--- config.mk ---
export PLATFORM = asap7
export DESIGN_NAME = wrapper
export DESIGN_NICKNAME = d
export VERILOG_FILES = /design/src/rtl/wrapper_pkg.sv /design/src/rtl/wrapper_div_unit.sv /design/src/rtl/wrapper.sv
export SDC_FILE = /design/constraint.sdc
export NUM_CORES = 2
export LEC_CHECK = 0
export CAP_MARGIN = 20
export CORE_ASPECT_RATIO = 0.6
export CORE_MARGIN = 0.75
export CORE_UTILIZATION = 65
export CORNER = WC
export CTS_BUF_LIST = BUFx4_ASAP7_75t_R BUFx8_ASAP7_75t_R
export DETAILED_ROUTE_END_ITERATION = 8
export DONT_BUFFER_PORTS = 1
export HOLD_SLACK_MARGIN = 3.0
export PLACE_DENSITY_LB_ADDON = 0.25
export SLEW_MARGIN = 25
export SYNTH_ARGS = -nofsm -noshare
export SYNTH_HDL_FRONTEND = slang
export SYNTH_SLANG_ARGS = --single-unit
--- constraint.sdc ---
# times in ps, capacitances in fF
create_clock -name CLK -period 3320 [get_ports CLK]
set_input_delay 166 -clock CLK [delete_from_list [all_inputs] [get_ports CLK]]
set_output_delay 166 -clock CLK [all_outputs]
set_load 0.5 [all_outputs]
--- src/rtl/wrapper_pkg.sv ---
// Shared constants for the UART compute wrapper: command bytes, packet length, FSM states.
package wrapper_pkg;

  localparam logic [7:0] CMD_MUL   = 8'h6d;  // 'm'
  localparam logic [7:0] CMD_MULH  = 8'h48;  // 'H'
  localparam logic [7:0] CMD_MULHU = 8'h68;  // 'h'
  localparam logic [7:0] CMD_DIV   = 8'h64;  // 'd'
  localparam logic [7:0] CMD_DIVU  = 8'h44;  // 'D'
  localparam logic [7:0] CMD_REM   = 8'h72;  // 'r'
  localparam logic [7:0] CMD_REMU  = 8'h4d;  // 'M'
  localparam logic [7:0] CMD_ADD   = 8'h61;  // 'a'
  localparam logic [7:0] CMD_SUB   = 8'h73;  // 's'

  localparam int PKT_LEN = 9;

  typedef enum logic [1:0] {
    ST_RX   = 2'd0,
    ST_EXEC = 2'd1,
    ST_TX   = 2'd2
  } state_t;

  function automatic logic is_div_cmd(input logic [7:0] cmd);
    return (cmd == CMD_DIV) || (cmd == CMD_DIVU) || (cmd == CMD_REM) || (cmd == CMD_REMU);
  endfunction

endpackage

--- src/rtl/wrapper_div_unit.sv ---
// div_unit: 32-iteration restoring unsigned divider; i_start loads operands, o_done pulses once.
module div_unit (
  input  logic        clk,
  input  logic        rst,
  input  logic        i_start,
  input  logic [31:0] i_dividend,
  input  logic [31:0] i_divisor,
  output logic        o_done,
  output logic [31:0] o_quot,
  output logic [31:0] o_rem
);

  logic [31:0] r_q;
  logic [31:0] r_r;
  logic [31:0] r_dvs;
  logic [4:0]  r_cnt;
  logic        r_run;
  logic        r_done;

  logic [32:0] w_sh;
  logic [32:0] w_diff;

  // Partial remainder stays below the divisor, so 33 bits hold the shifted value.
  assign w_sh   = {r_r, r_q[31]};
  assign w_diff = w_sh - {1'b0, r_dvs};

  always_ff @(posedge clk) begin
    if (rst) begin
      r_q    <= '0;
      r_r    <= '0;
      r_dvs  <= '0;
      r_cnt  <= '0;
      r_run  <= 1'b0;
      r_done <= 1'b0;
    end else begin
      r_done <= 1'b0;
      if (i_start) begin
        r_q   <= i_dividend;
        r_r   <= '0;
        r_dvs <= i_divisor;
        r_cnt <= 5'd31;
        r_run <= 1'b1;
      end else if (r_run) begin
        if (!w_diff[32]) begin
          r_r <= w_diff[31:0];
          r_q <= {r_q[30:0], 1'b1};
        end else begin
          r_r <= w_sh[31:0];
          r_q <= {r_q[30:0], 1'b0};
        end
        if (r_cnt == 5'd0) begin
          r_run  <= 1'b0;
          r_done <= 1'b1;
        end else begin
          r_cnt <= r_cnt - 5'd1;
        end
      end
    end
  end

  assign o_done = r_done;
  assign o_quot = r_q;
  assign o_rem  = r_r;

endmodule

--- src/rtl/wrapper.sv ---
// UART packet compute engine: 9-byte command packets in, 32-bit result out.
// Define UART_RESULT_TX_EN to stream the result back as 4 bytes, MSB first.
module wrapper
  import wrapper_pkg::*;
#(
  parameter int TIMEOUT_CYCLES = 0
) (
  input  logic        CLK,
  input  logic        RESET,
  input  logic [15:0] DIP,
  input  logic [2:0]  PB,
  input  logic [7:0]  UART_RX,
  input  logic        UART_RX_valid,
  output logic        UART_RX_ack,
  output logic [7:0]  UART_TX,
  output logic        UART_TX_valid,
  input  logic        UART_TX_ready,
  output logic [7:0]  LED_OUT,
  output logic [6:0]  LED_PC,
  output logic [31:0] SEVENSEGHEX,
  output logic        OLED_Write,
  output logic [6:0]  OLED_Col,
  output logic [5:0]  OLED_Row,
  output logic [23:0] OLED_Data,
  input  logic [31:0] ACCEL_Data,
  input  logic        ACCEL_DReady
);

  localparam logic [3:0] PKT_LEN_C = 4'(PKT_LEN);
`ifdef UART_RESULT_TX_EN
  localparam state_t ST_AFTER_EXEC = ST_TX;
`else
  localparam state_t ST_AFTER_EXEC = ST_RX;
`endif

  state_t      r_state;
  logic [3:0]  r_byte_cnt;
  logic [7:0]  r_cmd;
  logic [31:0] r_op1;
  logic [31:0] r_op2;
  logic [31:0] ComputeResult;
  logic        r_error;
  logic        r_ack;
  logic        r_div_run;
  logic [31:0] r_idle;
  logic [1:0]  r_tx_idx;

  logic        w_capture;
  logic        w_busy;
  logic [63:0] w_prod_ss;
  logic [63:0] w_prod_uu;
  logic [31:0] w_fast;
  logic        w_known;
  logic        w_use_div;
  logic        w_signed;
  logic [31:0] w_dvd;
  logic [31:0] w_dvs;
  logic [31:0] w_quot;
  logic [31:0] w_rem;
  logic        w_div_done;
  logic        w_div_start;
  logic [31:0] w_div_res;
  logic [31:0] w_q_fix;
  logic [31:0] w_r_fix;
  logic        w_unused;

  assign w_busy    = (r_state != ST_RX);
  assign w_capture = (r_state == ST_RX) && UART_RX_valid && !r_ack && (r_byte_cnt < PKT_LEN_C);

  assign w_prod_ss = {{32{r_op1[31]}}, r_op1} * {{32{r_op2[31]}}, r_op2};
  assign w_prod_uu = {32'b0, r_op1} * {32'b0, r_op2};

  always_comb begin
    w_fast  = '0;
    w_known = 1'b1;
    case (r_cmd)
      CMD_MUL:            w_fast = w_prod_uu[31:0];
      CMD_MULH:           w_fast = w_prod_ss[63:32];
      CMD_MULHU:          w_fast = w_prod_uu[63:32];
      CMD_ADD:            w_fast = r_op1 + r_op2;
      CMD_SUB:            w_fast = r_op1 - r_op2;
      CMD_DIV, CMD_DIVU:  w_fast = '1;
      CMD_REM, CMD_REMU:  w_fast = r_op1;
      default:            w_known = 1'b0;
    endcase
  end

  // Divide by zero never reaches the divider; the fast path supplies its fixed result.
  assign w_use_div   = is_div_cmd(r_cmd) && (r_op2 != 32'd0);
  assign w_signed    = (r_cmd == CMD_DIV) || (r_cmd == CMD_REM);
  assign w_dvd       = (w_signed && r_op1[31]) ? -r_op1 : r_op1;
  assign w_dvs       = (w_signed && r_op2[31]) ? -r_op2 : r_op2;
  assign w_div_start = (r_state == ST_EXEC) && w_use_div && !r_div_run;
  assign w_q_fix     = (w_signed && (r_op1[31] ^ r_op2[31])) ? -w_quot : w_quot;
  assign w_r_fix     = (w_signed && r_op1[31]) ? -w_rem : w_rem;
  assign w_div_res   = ((r_cmd == CMD_DIV) || (r_cmd == CMD_DIVU)) ? w_q_fix : w_r_fix;

  div_unit u_div (
    .clk        (CLK),
    .rst        (RESET),
    .i_start    (w_div_start),
    .i_dividend (w_dvd),
    .i_divisor  (w_dvs),
    .o_done     (w_div_done),
    .o_quot     (w_quot),
    .o_rem      (w_rem)
  );

  always_ff @(posedge CLK) begin
    if (RESET) begin
      r_state       <= ST_RX;
      r_byte_cnt    <= '0;
      r_cmd         <= '0;
      r_op1         <= '0;
      r_op2         <= '0;
      ComputeResult <= '0;
      r_error       <= 1'b0;
      r_ack         <= 1'b0;
      r_div_run     <= 1'b0;
      r_idle        <= '0;
      r_tx_idx      <= '0;
    end else begin
      case (r_state)
        ST_RX: begin
          if (w_capture) begin
            r_ack      <= 1'b1;
            r_byte_cnt <= r_byte_cnt + 4'd1;
            r_idle     <= 32'(TIMEOUT_CYCLES - 1);
            if (r_byte_cnt == 4'd0)
              r_cmd <= UART_RX;
            else if (r_byte_cnt < 4'd5)
              r_op1 <= {r_op1[23:0], UART_RX};
            else
              r_op2 <= {r_op2[23:0], UART_RX};
          end else begin
            // Execution waits for the last byte's handshake to close so ack is low while busy.
            if (r_ack && !UART_RX_valid) begin
              r_ack <= 1'b0;
              if (r_byte_cnt == PKT_LEN_C)
                r_state <= ST_EXEC;
            end
            if ((TIMEOUT_CYCLES > 0) && (r_byte_cnt != 4'd0) && (r_byte_cnt != PKT_LEN_C)) begin
              if (r_idle == 32'd0)
                r_byte_cnt <= '0;
              else
                r_idle <= r_idle - 32'd1;
            end
          end
        end
        ST_EXEC: begin
          r_ack <= 1'b0;
          if (w_use_div) begin
            if (!r_div_run) begin
              r_div_run <= 1'b1;
            end else if (w_div_done) begin
              ComputeResult <= w_div_res;
              r_error       <= 1'b0;
              r_div_run     <= 1'b0;
              r_byte_cnt    <= '0;
              r_tx_idx      <= '0;
              r_state       <= ST_AFTER_EXEC;
            end
          end else begin
            ComputeResult <= w_fast;
            r_error       <= !w_known;
            r_byte_cnt    <= '0;
            r_tx_idx      <= '0;
            r_state       <= ST_AFTER_EXEC;
          end
        end
        ST_TX: begin
          if (UART_TX_ready) begin
            r_tx_idx <= r_tx_idx + 2'd1;
            if (r_tx_idx == 2'd3)
              r_state <= ST_RX;
          end
        end
        default: r_state <= ST_RX;
      endcase
    end
  end

`ifdef UART_RESULT_TX_EN
  logic [7:0] w_tx_byte;
  always_comb begin
    w_tx_byte = '0;
    case (r_tx_idx)
      2'd0:    w_tx_byte = ComputeResult[31:24];
      2'd1:    w_tx_byte = ComputeResult[23:16];
      2'd2:    w_tx_byte = ComputeResult[15:8];
      default: w_tx_byte = ComputeResult[7:0];
    endcase
  end
  assign UART_TX_valid = (r_state == ST_TX);
  assign UART_TX       = (r_state == ST_TX) ? w_tx_byte : 8'h00;
`else
  assign UART_TX_valid = 1'b0;
  assign UART_TX       = 8'h00;
`endif

  assign UART_RX_ack = r_ack;
  assign LED_OUT     = {w_busy, r_error, 2'b00, r_byte_cnt};
  assign LED_PC      = r_cmd[6:0];
  assign SEVENSEGHEX = ComputeResult;
  assign OLED_Write  = 1'b0;
  assign OLED_Col    = '0;
  assign OLED_Row    = '0;
  assign OLED_Data   = '0;

  assign w_unused = ^{DIP, PB, ACCEL_Data, ACCEL_DReady, w_prod_ss[31:0]};

endmodule

* After elaboration in Yosys (flattened, before gate mapping)
Index checks and enable logic that the tools add are counted.
Word-level totals: register bits 218, input port bits 64, output and inout port bits 95, word-level logic and storage cells 145
Operators by class: add/subtract/negate cells 10, multiply operators 2, magnitude comparators 2, equal/unequal tests 25, muxes and demuxes 45, bitwise gates (word level) 4, reductions and logical operators 41
Operators by type and width (number):
- 2-to-1 mux 32 bit | 11
- case mux 32 bit (7 select lines) | 1
- multiplier 32 x 32 -> 64 bit | 2
- negation 32 bit | 4
- equality test 8 x 7 -> 1 bit, second input constant | 9
- subtractor 33 x 32 -> 33 bit | 1
- adder 32 bit | 1
- nonzero test 32 bit | 1
- subtractor 32 bit | 1
- 2-to-1 mux 2 bit | 9
- 2-to-1 mux 4 bit | 4
- AND reduction 4 bit | 4
- 2-to-1 mux 5 bit | 3
- 2-to-1 mux 1 bit | 13
- logical AND 1 bit | 10
- inequality test 2 bit, second input constant | 5
- OR reduction 9 bit | 1
- inequality test 2 x 1 -> 1 bit, second input constant | 4
- case mux 4 bit (2 select lines) | 1
- nonzero test 2 bit | 4
- AND reduction 7 bit | 1
- inequality test 3 x 2 -> 1 bit, second input constant | 2
- case mux 2 bit (3 select lines) | 1
- AND reduction 2 bit | 3
- 21 further kinds | 33

* Longest topological paths before layout
word-level depth 9, depth in mapped cells 40, mapped depth without buffers 34

* Hierarchy
A second synthesis with hierarchy kept.
Unflattened totals: cell total of the unflattened synthesis 9553, area, all modules 1067.373 um^2
By module, submodules not included:
- wrapper | times used 1, cells each 8712, area each 963.825 um^2, seq. area each 32.659 um^2
- div_unit | times used 1, cells each 841, area each 103.547 um^2, seq. area each 30.035 um^2

* Least setup slack after synthesis
Ideal clock, no wire load.
kind register -> register, start point reg r_op1[31], end point reg ComputeResult[23] (netlist: SEVENSEGHEX[23]), arrival time 2173.8 ps, required time 3310.8 ps, setup slack 1137.0 ps, stages on the path, launching flop included 37, path buffers 8, period minus slack after synthesis 2183.0 ps, path through DFFHQNx1 -> BUFx2 -> BUFx2 -> BUFx2 -> BUFx2 -> BUFx2 -> BUFx2 -> BUFx2 -> OR2x2 -> FAx1 -> BUFx2 -> INVx1 -> OA21x2 -> XNOR2x2 -> INVx1 -> FAx1 -> INVx1 -> FAx1 -> INVx1 -> FAx1 -> INVx1 -> FAx1 -> MAJx2 -> MAJx2 -> OA211x2 -> OA211x2 -> INVx1 -> AO21x1 -> NAND2x1 -> OA21x2 -> OR3x1 -> OA211x2 -> XNOR2x2 -> AO221x1 -> AO221x1 -> AO21x1 -> OA21x2
On the way: cells in the longest elaborated chain, start to end 7, elaborated cells between the ends (all ways) 12, those cells by class mul (2); mux (7); bitwise (1); reduce/logical (2)
RTL lines:
- start, declared | line wrapper.sv:39 | logic [31:0] r_op1;
- start signal, assigned | line wrapper.sv:132 | r_op1 <= {r_op1[23:0], UART_RX};
- branches (longest 6 deep; another with multiplier 32 x 32 -> 64 bit)
- 2-to-1 mux 32 bit * | line wrapper.sv:152 | if (w_use_div) begin
- end signal, assigned | line wrapper.sv:156 | ComputeResult <= w_div_res;
- end signal, assigned | line wrapper.sv:164 | ComputeResult <= w_fast;
- end, declared | line wrapper.sv:41 | logic [31:0] ComputeResult;
Mark *: on every way between the ends. The select of a mux whose other input is x is not followed. A chain may end at the register's enable or synchronous reset.

* Worst setup path in the final report
start point reg r_op2[16], end point reg ComputeResult[15] (netlist: SEVENSEGHEX[15])
On the way: cells in the longest elaborated chain, start to end 4, elaborated cells between the ends (all ways) 9, those cells by class mul (2); eq/ne (2); mux (2); reduce/logical (3)
RTL lines:
- start, declared | line wrapper.sv:40 | logic [31:0] r_op2;
- start signal, assigned | line wrapper.sv:134 | r_op2 <= {r_op2[23:0], UART_RX};
- branches (longest 4 deep; another with multiplier 32 x 32 -> 64 bit)
Several ways; the timed one is not identified.

==> run summary <==
Status -> complete, no violations
Worst R2R Start -> r_op2[16]
Post-cts resize count -> 0
Final worst-path cycle share -> 69.3%
Max_cap viols -> 0
Tightest Hold Check Type -> in -> reg
Total track usage -> 19.0%
Die area -> 1740 µm²
Final ANT Viol Nets -> 0
Area leader, netlist -> FAx1
Critical path fanouts, max -> 24
Worst-Skew Late Latency -> 130 ps
GRT overflow -> 0
Slew margin rel. -> 25.6%
R2r setup slk -> 1018 ps
Final worst slack -> 1018 ps
Slew @ Worst Pin -> 238 ps
Pin count of the biggest net entering global routing -> 58
Hold EP -> UART_RX_ack
Hold Vio Cnt, Final -> 0
Vias in the first global route -> 69.7k
Global-route wire length before repair -> 41200 µm
Post-synthesis sequential area ratio -> 5.96%
Total number of vias -> 77.9k
Die Wd -> 53.4 µm
Port bufs -> 0
Htree depth -> 1
Most common flop cell mapped by yosys -> DFFHQNx1
Max Slew Vio Count -> 0
Setup-failing EPs final -> 0
Die Y -> 32.7 µm
Starting density of the core -> 65.2%
Cells after synthesis -> 9441
RSZ-0062 raised after global routing -> no
DP Wirelength -> 22900 µm
Setup bufs post-CTS -> 0
Asr flop ratio synth -> 0%
Max Clock Skew -> 13.2 ps
Slowest stage delay, CP -> 181 ps
WL per Instance -> 2.99 µm
First-pass iteration count of the detailed router -> 6
Vias per cell -> 8.32
Layout area overhead -> -1.42%
Place WS -> 1054 ps
Pwr Density -> 174 nW/µm²
Yosys reg bits -> 215
Area fraction of the dominant cell type after synthesis -> 21.3%
Total leakage power -> 15800 nW
HP Start -> UART_RX_valid
Hold depth -> 1
Total CTS buffers -> 25
Reg2reg path depth -> 32
Critical Path Start Type -> flop
Iter 0 DRT Violations -> 2012
Row count -> 115
CP dominant cell by count -> FAx1
Antenna diode count -> 0
CTS Sinks -> 215
Crit path kind -> reg -> reg
Minimum clock period -> 2302 ps
Share of layout cells above drive strength 1 -> 35.5%
Unique cell type count in the Yosys netlist -> 52
Most frequent cell after synthesis -> INVx1
DRC -> 0
Ys Warns -> 1
Overall Power -> 180 µW
CTS tree -> done
Placed instance area -> 1030 µm²
Clk buf depth -> 3
Syn Area/Cell -> 0.111 µm²
Peak VDD IR -> 0.225 mV
Core ar. -> 1610 µm²
Synth Cell Area -> 1050 µm²
Finished Cell Area -> 1040 µm²
Worst-path clk slew -> 27 ps
Crit end category -> flop
Synth top cells by count -> INVx1, FAx1, NOR2x1
FF-to-FF End -> SEVENSEGHEX[15]
Hold_buf cts -> 0
Final GP Congestion -> 0.664
Fmax -> 0.434 GHz
Io pins -> 159
Clk root buf -> BUFx8
Arrival @ worst endpoint -> 2406 ps
Slowest cell on the critical path -> FAx1
Fill count -> 8535
Post-Route WL -> 27900 µm
Post-layout net count -> 10.2k
Synth top area cells -> FAx1, XNOR2x2, NOR2x1, INVx1, DFFHQNx1
Fin Setup TNS -> 0 ps
Req. time, crit path -> 3424 ps
## where the power goes
part / leakage [nW] / switching [mW] / internal, mW
clock: 117 / 0.0243 / 0.0274
combinational: 15100 / 0.0258 / 0.0186
sequential: 597 / 0.00572 / 0.0622
total: 15800 / 0.0558 / 0.108
## layout by cell type (no fill, tap or decap), types with 86 or more instances in the layout
cell type	instances
INVx1	1973
FAx1	1095
NOR2x1	1052
XNOR2x2	980
MAJx2	475
AO21x1	353
XOR2x2	333
OR2x2	303
NAND2x1	295
AND2x2	289
OA21x2	266
OA211x2	214
OR3x1	210
AND3x1	182
DFFHQNx1	150
OAI21x1	118
BUFx2	90
AO221x1	86
## critical path: cells and delay by family, from the launching register on
kind                     cells  cell delay, ps
AND/OR/NAND/NOR              6             302
flip-flops                   1             173
adder cells (fa/ha/maj)      8             954
XOR/XNOR                     2             135
AO/OA/AOI/OAI                9             399
buffers and inverters        7             277
## worst max path at each step
stage               cells past startpoint  startpoint  slack (ps)               to
global route                           32   r_op2[16]         948  SEVENSEGHEX[15]
CTS                                    32   r_op2[16]        1046  SEVENSEGHEX[15]
floorplan                              36   r_op1[31]        1137  SEVENSEGHEX[23]
global placement                       32   r_op2[16]        1088  SEVENSEGHEX[15]
finish                                 32   r_op2[16]        1018  SEVENSEGHEX[15]
detailed placement                     32   r_op2[16]        1054  SEVENSEGHEX[15]
## metal layers
metal / global-route usage [%] / up-vias / wire, µm
M5: 1.92 / 30 / 522
M7: 0 / - / 0
M6: 0 / 0 / 30
M4: 11.1 / 599 / 6410
M1: - / 25400 / -
M3: 34.0 / 8246 / 12100
M2: 46.9 / 43600 / 8860
## cell type report
cell class / instances / area [µm²] / share of cell area [%]
Inverter: 1981 / 86.8 / 8.38
Sequential cell: 215 / 64.3 / 6.20
Clock inverter: 6 / 0.423 / 0.0408
Clock buffer: 40 / 6.05 / 0.584
Tie cell: 49 / 2.14 / 0.207
Timing Repair Buffer: 169 / 15.6 / 1.50
Multi-Input combinational cell: 6556 / 851 / 82.1
Tap cell: 347 / 10.1 / 0.976
## stage by stage
step / util (%) / hold WS [ps] / instances
after floorplan: - / 94.0 / 9489
after detailed placement: 63.7 / 98.0 / 9291
after global routing: 64.3 / 29.1 / 9363
final: 64.3 / 34.5 / 9363
after CTS: 64.1 / 35.4 / 9337
after global placement: 63.7 / 97.0 / 9277
## sequential cells by signal, summed over array words and instances, names as in the netlist, 4 cells and up
name,cells
u_div.r_cnt,5
r_op2,32
r_cmd,8
r_op1,32
u_div.r_dvs,32
u_div.o_quot,32
u_div.o_rem,32
SEVENSEGHEX,32
r_byte_cnt,4
## kinds of logic after synthesis
logic type / count (synthesis) / share of synthesized area, %
and+or+nand+nor: 2449 / 20.7
adders and majority gates: 1570 / 27.2
other: 1 / 0.00416
AOI/OAI and AO/OA: 1210 / 12.8
buffers and inverters: 2669 / 13.1
xor gates and xnor gates: 1327 / 20.3
DFF: 215 / 5.96
Power figures use the tool's default switching activity.
